File: config.mk
export PLATFORM = asap7
export DESIGN_NAME = pipelined_ctrl_unit
export DESIGN_NICKNAME = d
export VERILOG_FILES = /design/src/rtl/pipelined_ctrl_unit.sv
export SDC_FILE = /design/constraint.sdc
export NUM_CORES = 1
export LEC_CHECK = 0
export ABC_AREA = 1
export BUFFER_PORTS_ARGS = -buffer_cell BUFx2_ASAP7_75t_R
export CORE_ASPECT_RATIO = 1.25
export CORE_MARGIN = 1
export CORE_UTILIZATION = 58
export CORNER = TC
export CTS_CLUSTER_SIZE = 25
export DETAILED_ROUTE_END_ITERATION = 8
export PLACE_DENSITY = 0.92
export SETUP_SLACK_MARGIN = 20.0
export SYNTH_ARGS = -nofsm -noshare
export SYNTH_HDL_FRONTEND = slang
export SYNTH_SLANG_ARGS = --single-unit
File: constraint.sdc
# times in ps, capacitances in fF
create_clock -name clk -period 760 [get_ports clk]
set_clock_uncertainty 15 [all_clocks]
set_input_delay 76 -clock clk [delete_from_list [all_inputs] [get_ports clk]]
set_output_delay 76 -clock clk [all_outputs]
set_load 3 [all_outputs]
File: src/rtl/pipelined_ctrl_unit.sv
// -----------------------------------------------------------------------------
// pipelined_ctrl_unit
//
// Registered control decoder between IF/ID and EX. A 4-bit opcode is decoded
// into the EX/MEM/WB control bundle. The bundle is held in a single valid/ready
// output stage. The unit also:
//   - suppresses control-flow opcodes that sit in the shadow of an EXEC
//     instruction, counted over EXEC_SHADOW accepted instructions;
//   - inserts LOAD_BUBBLES empty beats when an instruction reads the register
//     written by the load currently held in the output stage;
//   - honours a synchronous pipeline flush.
//
// Ports:
//   clk, rst_n             clock (rising edge), async active-low reset
//   in_valid / in_ready    instruction handshake from IF/ID
//   in_opcode              4-bit opcode
//   in_rd, in_rs, in_rt    register fields, forwarded with the bundle
//   flush                  kills the staged beat and any pending bubbles
//   out_valid / out_ready  bundle handshake toward EX
//   out_*                  decoded control bundle and forwarded reg fields
//   hazard_stall           high while a load-use bubble is being emitted
//
// States:
//   state   | meaning
//   --------+-----------------------------------------------------------
//   ST_INIT | first cycle after reset release; input is not accepted yet
//   ST_RUN  | normal operation
// -----------------------------------------------------------------------------
module pipelined_ctrl_unit #(
  parameter int RA_W         = 4,
  parameter int EXEC_SHADOW  = 1,
  parameter int LOAD_BUBBLES = 1
) (
  input  logic            clk,
  input  logic            rst_n,

  input  logic            in_valid,
  output logic            in_ready,
  input  logic [3:0]      in_opcode,
  input  logic [RA_W-1:0] in_rd,
  input  logic [RA_W-1:0] in_rs,
  input  logic [RA_W-1:0] in_rt,

  input  logic            flush,

  output logic            out_valid,
  input  logic            out_ready,
  output logic            out_jal,
  output logic            out_jr,
  output logic            out_bran,
  output logic            out_exe,
  output logic            out_raddr_sc,
  output logic            out_waddr_sc,
  output logic            out_bsc,
  output logic            out_immed_sc,
  output logic            out_modify,
  output logic [2:0]      out_alu_op,
  output logic            out_dm_wen,
  output logic            out_rf_wen,
  output logic            out_wdata_sc2,
  output logic [1:0]      out_wdata_sc1,
  output logic [RA_W-1:0] out_rd,
  output logic [RA_W-1:0] out_rs,
  output logic [RA_W-1:0] out_rt,

  output logic            hazard_stall
);

  typedef enum logic {
    ST_INIT = 1'b0,
    ST_RUN  = 1'b1
  } state_t;

  typedef struct packed {
    logic       jal;
    logic       jr;
    logic       bran;
    logic       exe;
    logic       raddr_sc;
    logic       waddr_sc;
    logic       bsc;
    logic       immed_sc;
    logic       modify;
    logic [2:0] alu_op;
    logic       dm_wen;
    logic       rf_wen;
    logic       wdata_sc2;
    logic [1:0] wdata_sc1;
  } ctrl_t;

  localparam logic [3:0] OP_LOAD    = 4'b1000;
  localparam logic [3:0] OP_EXEC    = 4'b1111;
  localparam logic [2:0] EXE_RELOAD = 3'(EXEC_SHADOW);
  // The hazard cycle itself emits the first bubble, so the counter only
  // covers the remaining ones.
  localparam logic [1:0] BUB_RELOAD = (LOAD_BUBBLES > 0) ? 2'(LOAD_BUBBLES - 1) : 2'd0;
  localparam logic       HAZ_EN     = (LOAD_BUBBLES > 0);

  state_t          state_q, state_d;
  logic            out_valid_q, out_valid_d;
  ctrl_t           ctrl_q, ctrl_d;
  logic [RA_W-1:0] rd_q, rd_d;
  logic [RA_W-1:0] rs_q, rs_d;
  logic [RA_W-1:0] rt_q, rt_d;
  logic            is_load_q, is_load_d;
  logic [2:0]      exe_cnt_q, exe_cnt_d;
  logic [1:0]      bub_cnt_q, bub_cnt_d;

  ctrl_t dec_ctrl;
  logic  shadowed;
  logic  running;
  logic  stage_free;
  logic  bub_pend;
  logic  hazard;
  logic  accept;
  logic  emit_bub;

  // ---------------------------------------------------------------------------
  // Opcode decode
  // ---------------------------------------------------------------------------
  always_comb begin
    dec_ctrl = '0;
    shadowed = (exe_cnt_q != 3'd0);
    case (in_opcode[3:2])
      2'b00: begin
        dec_ctrl.raddr_sc = 1'b1;
        dec_ctrl.bsc      = 1'b1;
        dec_ctrl.modify   = 1'b1;
        dec_ctrl.rf_wen   = 1'b1;
        dec_ctrl.alu_op   = in_opcode[2:0];
      end
      2'b01: begin
        dec_ctrl.alu_op = in_opcode[2:0];
        dec_ctrl.rf_wen = 1'b1;
      end
      2'b10: begin
        case (in_opcode[1:0])
          2'b00: begin
            dec_ctrl.rf_wen    = 1'b1;
            dec_ctrl.wdata_sc2 = 1'b1;
          end
          2'b01: dec_ctrl.dm_wen = 1'b1;
          2'b10: begin
            dec_ctrl.immed_sc  = 1'b1;
            dec_ctrl.wdata_sc1 = 2'b10;
            dec_ctrl.rf_wen    = 1'b1;
          end
          default: begin
            dec_ctrl.wdata_sc1 = 2'b10;
            dec_ctrl.rf_wen    = 1'b1;
          end
        endcase
      end
      default: begin
        // Control-flow group: everything stays zero inside the EXEC shadow.
        if (!shadowed) begin
          case (in_opcode[1:0])
            2'b00: dec_ctrl.bran = 1'b1;
            2'b01: begin
              dec_ctrl.jal       = 1'b1;
              dec_ctrl.waddr_sc  = 1'b1;
              dec_ctrl.wdata_sc1 = 2'b11;
              dec_ctrl.rf_wen    = 1'b1;
            end
            2'b10: dec_ctrl.jr = 1'b1;
            default: begin
              dec_ctrl.jr  = 1'b1;
              dec_ctrl.exe = 1'b1;
            end
          endcase
        end
      end
    endcase
  end

  // ---------------------------------------------------------------------------
  // Handshake and hazard detection
  // ---------------------------------------------------------------------------
  assign running    = (state_q == ST_RUN);
  assign stage_free = !out_valid_q || out_ready;
  assign bub_pend   = (bub_cnt_q != 2'd0);
  assign hazard     = HAZ_EN && out_valid_q && is_load_q && in_valid &&
                      ((rd_q == in_rs) || (rd_q == in_rt));

  assign in_ready     = running && stage_free && !bub_pend && !hazard && !flush;
  assign accept       = in_valid && in_ready;
  assign emit_bub     = running && !flush && stage_free && (bub_pend || hazard);
  assign hazard_stall = running && (bub_pend || hazard);

  // ---------------------------------------------------------------------------
  // Next state
  // ---------------------------------------------------------------------------
  always_comb begin
    state_d     = state_q;
    out_valid_d = out_valid_q;
    ctrl_d      = ctrl_q;
    rd_d        = rd_q;
    rs_d        = rs_q;
    rt_d        = rt_q;
    is_load_d   = is_load_q;
    exe_cnt_d   = exe_cnt_q;
    bub_cnt_d   = bub_cnt_q;

    if (state_q == ST_INIT) begin
      state_d = ST_RUN;
    end

    if (flush) begin
      out_valid_d = 1'b0;
      ctrl_d      = '0;
      rd_d        = '0;
      rs_d        = '0;
      rt_d        = '0;
      is_load_d   = 1'b0;
      exe_cnt_d   = 3'd0;
      bub_cnt_d   = 2'd0;
    end else if (stage_free) begin
      if (emit_bub) begin
        out_valid_d = 1'b1;
        ctrl_d      = '0;
        rd_d        = '0;
        rs_d        = '0;
        rt_d        = '0;
        is_load_d   = 1'b0;
        bub_cnt_d   = bub_pend ? (bub_cnt_q - 2'd1) : BUB_RELOAD;
      end else if (accept) begin
        out_valid_d = 1'b1;
        ctrl_d      = dec_ctrl;
        rd_d        = in_rd;
        rs_d        = in_rs;
        rt_d        = in_rt;
        is_load_d   = (in_opcode == OP_LOAD);
        // A shadowed EXEC only consumes a shadow slot; it never re-arms.
        if ((in_opcode == OP_EXEC) && !shadowed) begin
          exe_cnt_d = EXE_RELOAD;
        end else if (shadowed) begin
          exe_cnt_d = exe_cnt_q - 3'd1;
        end
      end else begin
        // Stage drained with nothing to replace it: keep outputs quiet.
        out_valid_d = 1'b0;
        ctrl_d      = '0;
        rd_d        = '0;
        rs_d        = '0;
        rt_d        = '0;
        is_load_d   = 1'b0;
      end
    end
  end

  // ---------------------------------------------------------------------------
  // State registers
  // ---------------------------------------------------------------------------
  always_ff @(posedge clk or negedge rst_n) begin
    if (!rst_n) begin
      state_q     <= ST_INIT;
      out_valid_q <= 1'b0;
      ctrl_q      <= '0;
      rd_q        <= '0;
      rs_q        <= '0;
      rt_q        <= '0;
      is_load_q   <= 1'b0;
      exe_cnt_q   <= 3'd0;
      bub_cnt_q   <= 2'd0;
    end else begin
      state_q     <= state_d;
      out_valid_q <= out_valid_d;
      ctrl_q      <= ctrl_d;
      rd_q        <= rd_d;
      rs_q        <= rs_d;
      rt_q        <= rt_d;
      is_load_q   <= is_load_d;
      exe_cnt_q   <= exe_cnt_d;
      bub_cnt_q   <= bub_cnt_d;
    end
  end

  // ---------------------------------------------------------------------------
  // Outputs
  // ---------------------------------------------------------------------------
  assign out_valid     = out_valid_q;
  assign out_jal       = ctrl_q.jal;
  assign out_jr        = ctrl_q.jr;
  assign out_bran      = ctrl_q.bran;
  assign out_exe       = ctrl_q.exe;
  assign out_raddr_sc  = ctrl_q.raddr_sc;
  assign out_waddr_sc  = ctrl_q.waddr_sc;
  assign out_bsc       = ctrl_q.bsc;
  assign out_immed_sc  = ctrl_q.immed_sc;
  assign out_modify    = ctrl_q.modify;
  assign out_alu_op    = ctrl_q.alu_op;
  assign out_dm_wen    = ctrl_q.dm_wen;
  assign out_rf_wen    = ctrl_q.rf_wen;
  assign out_wdata_sc2 = ctrl_q.wdata_sc2;
  assign out_wdata_sc1 = ctrl_q.wdata_sc1;
  assign out_rd        = rd_q;
  assign out_rs        = rs_q;
  assign out_rt        = rt_q;

endmodule

Word level (Yosys, flattened, before mapping)
Cells that the tools add are included.
{"block": "totals", "wordCells": 122, "reg_bits": 37, "out_inout_bits": 32, "inputBits": 21}
{"block": "op_classes", "eq_ne": 9, "n_mux": 54, "n_reduce_logical": 35, "add_sub_neg": 2}
{"op": "17-bit 2-to-1 mux", "n": 4}
{"op": "4-bit 2-to-1 mux", "n": 14}
{"op": "3-bit 2-to-1 mux", "n": 7}
{"op": "1-bit 2-to-1 mux", "n": 20}
{"op": "2-bit 2-to-1 mux", "n": 7}
{"op": "1-bit logical AND", "n": 13}
{"op": "4-bit equality test", "n": 2}
{"op": "4-bit equality test (second input constant)", "n": 2}
{"op": "2-bit nonzero test", "n": 4}
{"op": "3-bit nonzero test", "n": 2}
{"op": "3-bit OR reduction", "n": 2}
{"op": "1-bit zero test", "n": 5}
{"op": "2-bit by 1-bit equality test with 1-bit output (second input constant)", "n": 2}
{"op": "2-bit equality test (second input constant)", "n": 2}
{"op": "2-bit zero test", "n": 2}
{"op": "2-bit one-hot mux with 2 select lines", "n": 1}
{"op": "4-bit AND reduction", "n": 1}
{"op": "2-bit OR reduction", "n": 2}
{"op": "1-bit logical OR", "n": 3}
{"op": "3-bit by 1-bit subtractor with 3-bit output (second input constant)", "n": 1}
{"op": "2-bit inequality test (second input constant)", "n": 1}
{"op": "1-bit one-hot mux with 2 select lines", "n": 1}
{"op": "2-bit AND reduction", "n": 1}
{"op": "2-bit by 1-bit subtractor with 2-bit output (second input constant)", "n": 1}

Longest topological paths before layout
Gate-level depths: netlist (run 1).
{"block": "depth", "word_depth": 11, "depth_mapped": 9, "ltp_nobuf": 9}

Worst setup path after synthesis (run 1)
OpenSTA, ideal clock, no wires.
{"block": "synth_path", "kind": "register -> output", "start": "register rd_q[2], in the netlist out_rd[2]", "end": "output hazard_stall", "required_ps": 669.0, "path_stages_with_launch": 7, "path_buffers": 0, "path_slack_ps": 472.5, "t_arrival_ps": 196.5, "path_cell_list": "DFFASRHQNx1 -> XNOR2x2 -> NOR2x1 -> NAND2x1 -> AOI21x1 -> NOR2x1 -> NOR2x1"}
{"block": "synth_via", "elab_chain_len": 5, "word_cells_on_any_way": 6, "classes_between": "2 x eq/ne; 4 x reduce/logical"}
{"element": "start: declaration", "line_no": "102", "source": "logic [RA_W-1:0] rd_q, rd_d;"}
{"element": "start signal: assignment", "line_no": "269", "source": "rd_q <= rd_d;"}
{"element": "4-bit equality test", "line_no": "183", "source": "((rd_q == in_rs) || (rd_q == in_rt));"}
{"element": "1-bit logical OR *", "line_no": "183"}
{"element": "1-bit logical AND *", "line_no": "182", "source": "assign hazard = HAZ_EN && out_valid_q && is_load_q && in_valid &&"}
{"element": "1-bit logical OR *", "line_no": "188", "source": "assign hazard_stall = running && (bub_pend || hazard);"}
{"element": "1-bit logical AND *", "line_no": "188"}
{"element": "end: declaration", "line_no": "66", "source": "output logic hazard_stall"}
Every way passes the cells marked *; elsewhere a longest branch is shown, timed or not.

Final worst setup path (run 1)
{"block": "layout_path", "start": "register rd_q[3], in the netlist out_rd[3]", "end": "output hazard_stall"}
Same word-level chain as after synthesis.

==> run metrics, run 1 <==
outcome finished clean; Routed Antenna Nets 0; Yosys warnings 1; startpoint types flop; area of the core between 40 and 50 um2; fin. max-slew vios 0; critical path class reg2out; Worst setup EP type output pin; leak pwr 22.9 nW; Setup Total Neg Slack 0 ps; Tmin final between 300 and 400 ps; largest family of logic cells by synthesized area simple AND/OR/NAND/NOR gates; Hold WS between 20 and 25 ps; #FFs+latches synth 32; netlist area before placement between 20 and 30 um2; worst-margin pin slew approximately 140 ps; vias per std cell between 5 and 6; worst skew pair latency about 52 ps; initial core utilization between 50% and 60%; clock sink count 32; n_diodes 0; # setup viols final 0; drt total wl 480 um; RePlAce Congestion just over 0.5; Synth top cells by count INVx1 (40), DFFASRHQNx1 (32), NOR2x1 (20); CTS root buf BUFx2; # Max-Cap Violations 0; Adder-Cell Fraction of Synth Area 0%; CP Data Required Time between 600 and 700 ps; Simple-Gate Fraction of Synth Area between 10% and 20%; clk buf depth 2; cell area after layout 34.4 um2; share of the core filled with cells 74.0%; final std cells w/o fill 330; CTS Buf Count 5; share of post-route cells with drive strength above 1 between 30% and 40%; via count 1,852; Compound-Gate Fraction of Synth Area 17.8%; Resized cells post-CTS 0; placed insts approximately 320; Final nets 294; WP data arrival about 290 ps; Routed wire per std cell about 1.5 um; fill cell count about 230; CTS tree built; gr usage total approximately 8.0%; fin crit share between 40% and 50%; DIE AREA 79.8 um2; DRC viols 0; TritonRoute pass-1 iters 2; Slew HR 57.7%; total grt overflow 0; asr flop ratio synth 100%; post-synth top area cell DFFASRHQNx1; Layout area overhead 23.9%; Cells after Synth 192; xor and xnor area share after synthesis under 10%; Detailed Route Iter0 Violations 19; RSZ-0062 raised after global routing false; DP HPWL 377 um; mean post-synth cell area approximately 0.14 um2; first-pass GRT wire length ~800 um; io pins 53; Final Hold Viols 0; fmax roughly 2.7 GHz; Port-buffer cells 52; Post-DP Area 33.7 um2; synth top area cells DFFASRHQNx1 (44%), AO22x2 (10%), INVx1 (6.3%), NOR2x1 (6.3%), XNOR2x2 (4.0%); PD cells approximately 2900 nW/um2; CP Max Fanout 4; post-synth top area share 43.6%; count leader, synth INVx1; Max VDD drop 0.868 mV; # rows 28; post-CTS setup buffers 0; CTS Hold Buffers Added 0; H-tree levels 2; Yosys cell types 28; sequential fraction of the synthesis area approximately 44%; number of global-route vias before repair 1,847; Worst-path clk slew 32 ps; Top FF cell, synth DFFASRHQNx1; Die H a little under 10 um; Die W slightly above 8 um; largest net degree at the start of global routing 33; worst hold path class in2reg
==> state kept, by name, indices dropped and copies added, names as in the netlist, 2 cells and up <==
name           cells
out_rt             4
exe_cnt_q          3
out_alu_op         3
out_rs             4
out_rd             4
bub_cnt_q          2
out_wdata_sc1      2
==> critical path, cell delays in order (launching register included) <==
cell	delay (ps)
DFFASRHQNx1	84
XOR2x1	37
AND2x2	27
NAND2x1	11
AOI21x1	16
NOR2x1	20
NOR2x1	12
BUFx2	25
==> worst paths after layout <==
path / to / slack (ps) / cells past startpoint / startpoint
setup / recovery: hazard_stall / 383 / 7 / out_rd[3]
hold / removal: out_rd[3] / 23 / 2 / in_rd[3]
setup reg to reg: out_rf_wen / 419 / 8 / out_rd[2]
hold reg to reg: exe_cnt_q[2] / 39 / 1 / exe_cnt_q[2]
max in group asynchronous: running / 671 / 1 / rst_n
min in group asynchronous: out_raddr_sc / 26 / 1 / rst_n
==> logic make-up after synthesis <==
group | after synthesis
xor+xnor | 15
flops | 32
compound gates | 36
other cells | 1
simple gates | 55
buf+inv | 53
==> layout by cell type, fill, tap and decap left out, types with 2 or more instances in the layout <==
master / Yosys / final
OAI22x1: 6 / 6
DFFASRHQNx1: 32 / 32
AO22x2: 19 / 19
OR3x1: 4 / 4
INVx2: 3 / 3
AND3x1: 6 / 6
XOR2x1: 2 / 2
XOR2x2: 6 / 6
AND2x2: 5 / 5
INVx1: 40 / 40
OAI21x1: 5 / 5
NAND2x2: 2 / 2
AOI21x1: 3 / 3
NAND3x1: 2 / 2
NAND2x1: 12 / 12
XNOR2x2: 7 / 7
BUFx2: 6 / 58
NOR2x1: 20 / 20
TIEHIx1: 1 / 33
==> routing by layer <==
| layer | GRT usage, % | wire, um | vias up | part of all wire, % |
|---|---|---|---|---|
| M3 | 16.1 | 244 | 116 | 51 |
| M1 | - | - | 723 | - |
| M5 | 3.99 | 30 | 0 | 6.3 |
| M4 | 2.87 | 46 | 35 | 9.6 |
| M2 | 16.3 | 159 | 978 | 33 |
| M7 | 0 | 0 | - | 0 |
| M6 | 0 | 0 | 0 | 0 |
==> per-stage QoR <==
step / setup slack (ps) / total power, W
floorplan: 472 / 0.0000630
finish: 383 / 0.0000991
CTS: 383 / 0.0000994
global placement: 424 / 0.0000684
global route: 370 / 0.000103
detailed placement: 418 / 0.0000688
==> power breakdown <==
| part | total (W) | internal [W] | switching (W) |
|---|---|---|---|
| clock network | 0.0000313 | 0.0000140 | 0.0000173 |
| logic | 0.0000324 | 0.0000136 | 0.0000187 |
| registers | 0.0000353 | 0.0000329 | 0.00000243 |
==> cell type report <==
type | instances | area [um2] | area share [%]
Timing Repair Buffer | 52 | 3.79 | 11.0
Clock inverter | 1 | 0.0729 | 0.212
Tap cell | 56 | 1.63 | 4.74
Clock buffer | 7 | 0.642 | 1.86
Sequential cell | 32 | 12.1 | 35.2
Inverter | 43 | 1.92 | 5.59
Tie cell | 33 | 1.44 | 4.19
Multi-Input combinational cell | 106 | 12.8 | 37.2
(Power assumes the default switching activity.)
==> run 2: changes to the inputs <==
Settings changed: CORE_UTILIZATION 58 to 49, PLACE_DENSITY 0.92 to 0.84.
Clock period 760 ps to 310 ps, I/O delays scaled along.
==> run metrics, run 2 (synthesis gave the netlist of run 1 again) <==
Reg-to-Reg End out_rd[0]; # setup viols final 18 (+18); slowest CP cell DFFASRHQNx1; # Max-Cap Violations 0 (unchanged); io pins 53 (unchanged); DIE AREA 91.0 um2 (+14%); Die W 8.74 um (+6.7%); Worst Reg-to-Reg Cells 9 (+1); commonest non-fill, non-tap cell in the layout BUFx2; gr usage total 7.69% (-0.32 points); Tmin final 323 ps; WP data arrival 277 ps (-8 ps); CP Depth 7 (unchanged); clock sink count 32 (unchanged); Slew HR 56.8% (-0.91 points); DRC viols 0 (unchanged); Setup crit end hazard_stall; number of global-route vias before repair 2,007 (+8.7%); drt total wl 566 um (+18%); worst setup path startpoint out_rd[3]; Max VDD drop 1.73 mV (+99%); PD cells 6740 nW/um2 (+130%); CTS Buf Count 5 (unchanged); RePlAce Congestion 0.516 (+2.3%); fin. max-slew vios 0 (unchanged); first-pass GRT wire length 910 um (+11%); fmax 3.09 GHz; DP HPWL 410 um (+8.7%); CP cell instances XOR2x1 > AND2x2 > NAND2x1 > AOI21x1 > NOR2x1 > NOR2x1 > BUFx3; fill cell count 264 (+14%); Top Family by Delay on Critical Path flip-flops; most frequent CP cell NOR2x1; RSZ-0062 raised after global routing true; Worst-path clk slew 32 ps (about the same); initial core utilization 51.3% (-8.5 points); via count 2,084 (+13%); buffers plus inverters on the worst setup path 1 (unchanged); CP Max Fanout 4 (unchanged); Detailed Route Iter0 Violations 31 (+12); critical path class reg2out; register area 12.1 um2 (unchanged); violated checks negative setup slack; startpoint types flop; worst hold path class in2async; commonest cells after routing, fill and taps aside BUFx2 (84), INVx1 (39), TIEHIx1 (33); worst skew pair latency 51 ps (about the same); Routed wire per std cell 1.51 um (+3.5%); M3 wire length 293 um (+20%); share of post-route cells with drive strength above 1 47.5% (+9.1 points); # rows 30 (+7.1%); fin crit share 104%; vias per std cell 5.54 (-1.2%); Setup Total Neg Slack -54.6 ps (-54.6 ps); outcome finished with violations; CTS tree built; area of the core 54.2 um2 (+17%); Overall Power 0.000258 W (+160%); final setup margin -13.3 ps (-397 ps); Final nets 336 (+14%); worst-margin pin slew 138 ps (+2.92 ps); largest net degree at the start of global routing 33 (unchanged); leak pwr 27.9 nW (+22%); placed insts 329 (+2.2%); H-tree levels 2 (unchanged); total grt overflow 0 (unchanged); Routed Antenna Nets 0 (unchanged); final std cells w/o fill 376 (+14%); CP Data Required Time 264 ps (-405 ps); area occupied by multi-input gates 12.9 um2 (+0.91%); M2 WL 183 um (+15%); Port-buffer cells 52 (unchanged); flop2flop setup slack -8 ps (-426 ps); TritonRoute pass-1 iters 4 (+2); worst r2r src out_rd[1]; clk buf depth 2 (unchanged); n_diodes 0 (unchanged); Die H 10.4 um (+7.0%); M4 WL post-DR 64 um (+39%); Max stage delay on crit path 82 ps (-2 ps); CTS root buf BUFx2; Layout area overhead 37.5%; Worst setup EP type output pin; Post-Place Worst Slack 16.9 ps (-402 ps); Final Hold Viols 0 (unchanged)
-- run 2: routing by layer --
| metal | global-route usage [%] | up-vias | share of wire [%] |
|---|---|---|---|
| M1 | - | 807 | - |
| M2 | 15.8 | 1101 | 32 |
| M3 | 16.2 | 144 | 52 |
| M4 | 2.66 | 32 | 11 |
| M5 | 2.87 | 0 | 4.2 |
| M6 | 0 | 0 | 0 |
| M7 | 0 | - | 0 |
-- run 2: worst register-to-register path, delay by kind of cell, from the launching register on --
kind	cells	stage delay, ps
buffers and inverters	2	57
and+or+nand+nor	4	74
xor gates and xnor gates	1	27
AOI/OAI and AO/OA	2	45
DFF	1	81
-- run 2: power by group --
| group | leakage [nW] | total [W] | internal, W | switching [W] |
|---|---|---|---|---|
| registers | 4.66 | 0.0000866 | 0.0000807 | 0.00000585 |
| clock network | 0.895 | 0.0000811 | 0.0000392 | 0.0000419 |
| logic | 22.3 | 0.0000902 | 0.0000406 | 0.0000495 |
| total | 27.9 | 0.000258 | 0.000161 | 0.0000973 |
-- run 2: worst min path at each step --
stage / start / to / slack [ps]
after floorplan: rst_n / bub_cnt_q[0] / -5
after global placement: in_rd[2] / out_rd[2] / 39
after detailed placement: in_rd[3] / out_rd[3] / 39
after CTS: in_rt[1] / out_rt[1] / 0.3
after global routing: flush / bub_cnt_q[1] / 1
final: rst_n / out_rd[1] / 0.9
-- run 2: area by class of cell --
cell class                 instances  share of cell area [%]
inverter                          43                    5.11
tap                               60                    4.58
multi-input combinational        106                    33.8
tie                               33                    3.78
clock inverter                     1                   0.191
sequential                        32                    31.7
clock buffer                       7                    1.87
timing repair buffer              94                    19.0
-- run 2: stage by stage --
step                      area (um2)  util, %  hold WS (ps)
after floorplan                 29.2        -         -5.16
after global placement          34.1     62.9          39.1
after detailed placement        34.1     62.9          39.2
after CTS                       37.4     69.0         0.266
after global routing            38.2     70.5          1.35
final                           38.2     70.5         0.902
-- run 2: what timing repair did --
action,in CTS,in global routing
resized for setup,12,1
setup buffers,7,2
hold buffers,21,8
pin swaps,18,19
endpoints found under the setup margin,23,33
gates cloned,1,0
hold endpoints to repair,48,8
==> run 3: changes to the inputs <==
Settings changed: HOLD_SLACK_MARGIN set to 10.0.
==> run metrics, run 3 (synthesis gave the netlist of run 1 again) <==
largest net degree at the start of global routing 33 (unchanged); RSZ-0062 raised after global routing true; first-pass GRT wire length 954 um (+4.8%); worst-margin pin slew 139 ps (+0.756 ps); violated checks negative setup slack; CTS tree built; final setup margin -15.8 ps (-2.53 ps); TritonRoute pass-1 iters 2 (-2); Worst setup EP type output pin; Die H 10.4 um (unchanged); Post-DP Area 34.1 um2 (unchanged); # setup viols final 21 (+3); DP HPWL 410 um (unchanged); CTS root buf BUFx2; register area 12.1 um2 (unchanged); Layout area overhead 39.5%; Setup crit end hazard_stall; Slew HR 56.5% (-0.24 points); Top Family by Delay on Critical Path flip-flops; area of the core 54.2 um2 (unchanged); Worst-path clk slew 32 ps (about the same); CP Max Fanout 4 (unchanged); Detailed Route Iter0 Violations 35 (+13%); clk buf depth 2 (unchanged); vias per std cell 5.64 (+1.8%); Worst Reg-to-Reg Cells 9 (unchanged); CP cell instances XOR2x1 > AND2x2 > NAND2x1 > AOI21x1 > NOR2x1 > NOR2x1 > BUFx3; initial core utilization 51.3% (unchanged); drt total wl 572 um (+1.1%); clock sink count 32 (unchanged); Die W 8.74 um (unchanged); CTS Buf Count 5 (unchanged); fmax 3.07 GHz (-0.78%); Port-buffer cells 52 (unchanged); most frequent CP cell NOR2x1; buffers plus inverters on the worst setup path 1 (unchanged); DIE AREA 91.0 um2 (unchanged); outcome finished with violations; Routed Antenna Nets 0 (unchanged); worst hold path class in2reg; CP Depth 7 (unchanged); critical path class reg2out; gr usage total 8.07% (+0.38 points); Max stage delay on crit path 84 ps (about the same); via count 2,167 (+4.0%); share of post-route cells with drive strength above 1 48.8% (+1.3 points); Tmin final 326 ps (+2.53 ps); slowest CP cell DFFASRHQNx1; io pins 53 (unchanged); DRC viols 0 (unchanged); leak pwr 28.5 nW (+2.1%); Setup Total Neg Slack -56.7 ps (-2.11 ps); PD cells 6680 nW/um2 (-0.98%); total grt overflow 0 (unchanged); # Max-Cap Violations 0 (unchanged); number of global-route vias before repair 2,075 (+3.4%); Max VDD drop 2.18 mV (+26%); worst skew pair latency 51 ps (about the same); RePlAce Congestion 0.516 (unchanged); Routed wire per std cell 1.49 um (-1.0%); flop2flop setup slack -6 ps (about the same); worst setup path startpoint out_rd[1]; n_diodes 0 (unchanged); # rows 30 (unchanged); H-tree levels 2 (unchanged); cell area after layout 38.8 um2 (+1.5%); Final Hold Viols 0 (unchanged); worst r2r src out_rd[1]; area occupied by multi-input gates 12.9 um2 (unchanged); Overall Power 0.000259 W (+0.50%); Final nets 344 (+2.4%); fill cell count 257 (-2.7%); commonest non-fill, non-tap cell in the layout BUFx2; Reg-to-Reg End out_rd[0]; commonest cells after routing, fill and taps aside BUFx2 (93), INVx1 (39), TIEHIx1 (33); WP data arrival 280 ps (+3 ps); fin. max-slew vios 0 (unchanged); CP Data Required Time 264 ps (about the same); fin crit share 105% (+0.82 points); startpoint types flop
==> run 3: through the flow <==
stage	hold slack, ps	utilization, %	setup WS, ps	std cells
after floorplan	-5.16	-	30.3	224
after global placement	39.1	62.9	17.7	329
after detailed placement	39.2	62.9	16.9	329
after CTS	10.7	71.1	-17.2	382
after global routing	10.5	71.5	-25.0	384
final	12.2	71.5	-15.8	384
==> run 3: cell type report <==
| cell class | instances | area share (%) |
|---|---|---|
| tie cells | 33 | 3.72 |
| repair buffers | 102 | 20.1 |
| clock inverters | 1 | 0.188 |
| inverters | 43 | 5.04 |
| well taps | 60 | 4.51 |
| multi-input cells | 106 | 33.3 |
| clock buffers | 7 | 1.84 |
| flip-flops and latches | 32 | 31.3 |
==> run 3: worst min path at each step <==
stage                     slack, ps  cells after the start      from      endpoint
final                            12                      4  in_rd[3]     out_rd[3]
after global routing             11                      4  in_rd[2]     out_rd[2]
after CTS                        11                      4  in_rd[1]     out_rd[1]
after detailed placement         39                      2  in_rd[3]     out_rd[3]
after global placement           39                      2  in_rd[2]     out_rd[2]
after floorplan                  -5                      0     rst_n  bub_cnt_q[0]
==> run 3: power breakdown <==
part	switching, W	leakage [nW]	internal [W]
registers	0.00000596	4.66	0.0000807
logic	0.0000498	22.9	0.0000418
clock network	0.0000416	0.895	0.0000392
total	0.0000974	28.5	0.000162
==> run 3: layer usage <==
metal / GRT usage, % / part of all wire (%) / wire (um)
M7: 0 / 0 / 0
M6: 0 / 0 / 0
M5: 2.82 / 4.0 / 23
M4: 2.34 / 10 / 58
M3: 16.9 / 51 / 294
M2: 17.3 / 34 / 196
==> run 3: what timing repair did <==
item                                    4_1_cts  5_1_grt
gates cloned                                  1        0
setup buffers                                 7        1
endpoints found under the setup margin       23       33
resized for setup                            12        1
pin swaps                                    18       17
hold buffers                                 37        1
endpoints found under the hold margin        61        1
==> run 3: tightest hold or removal path: stages <==
cell and delay (ps):
BUFx2 15, BUFx2 17, BUFx2 17, AO22x2 18
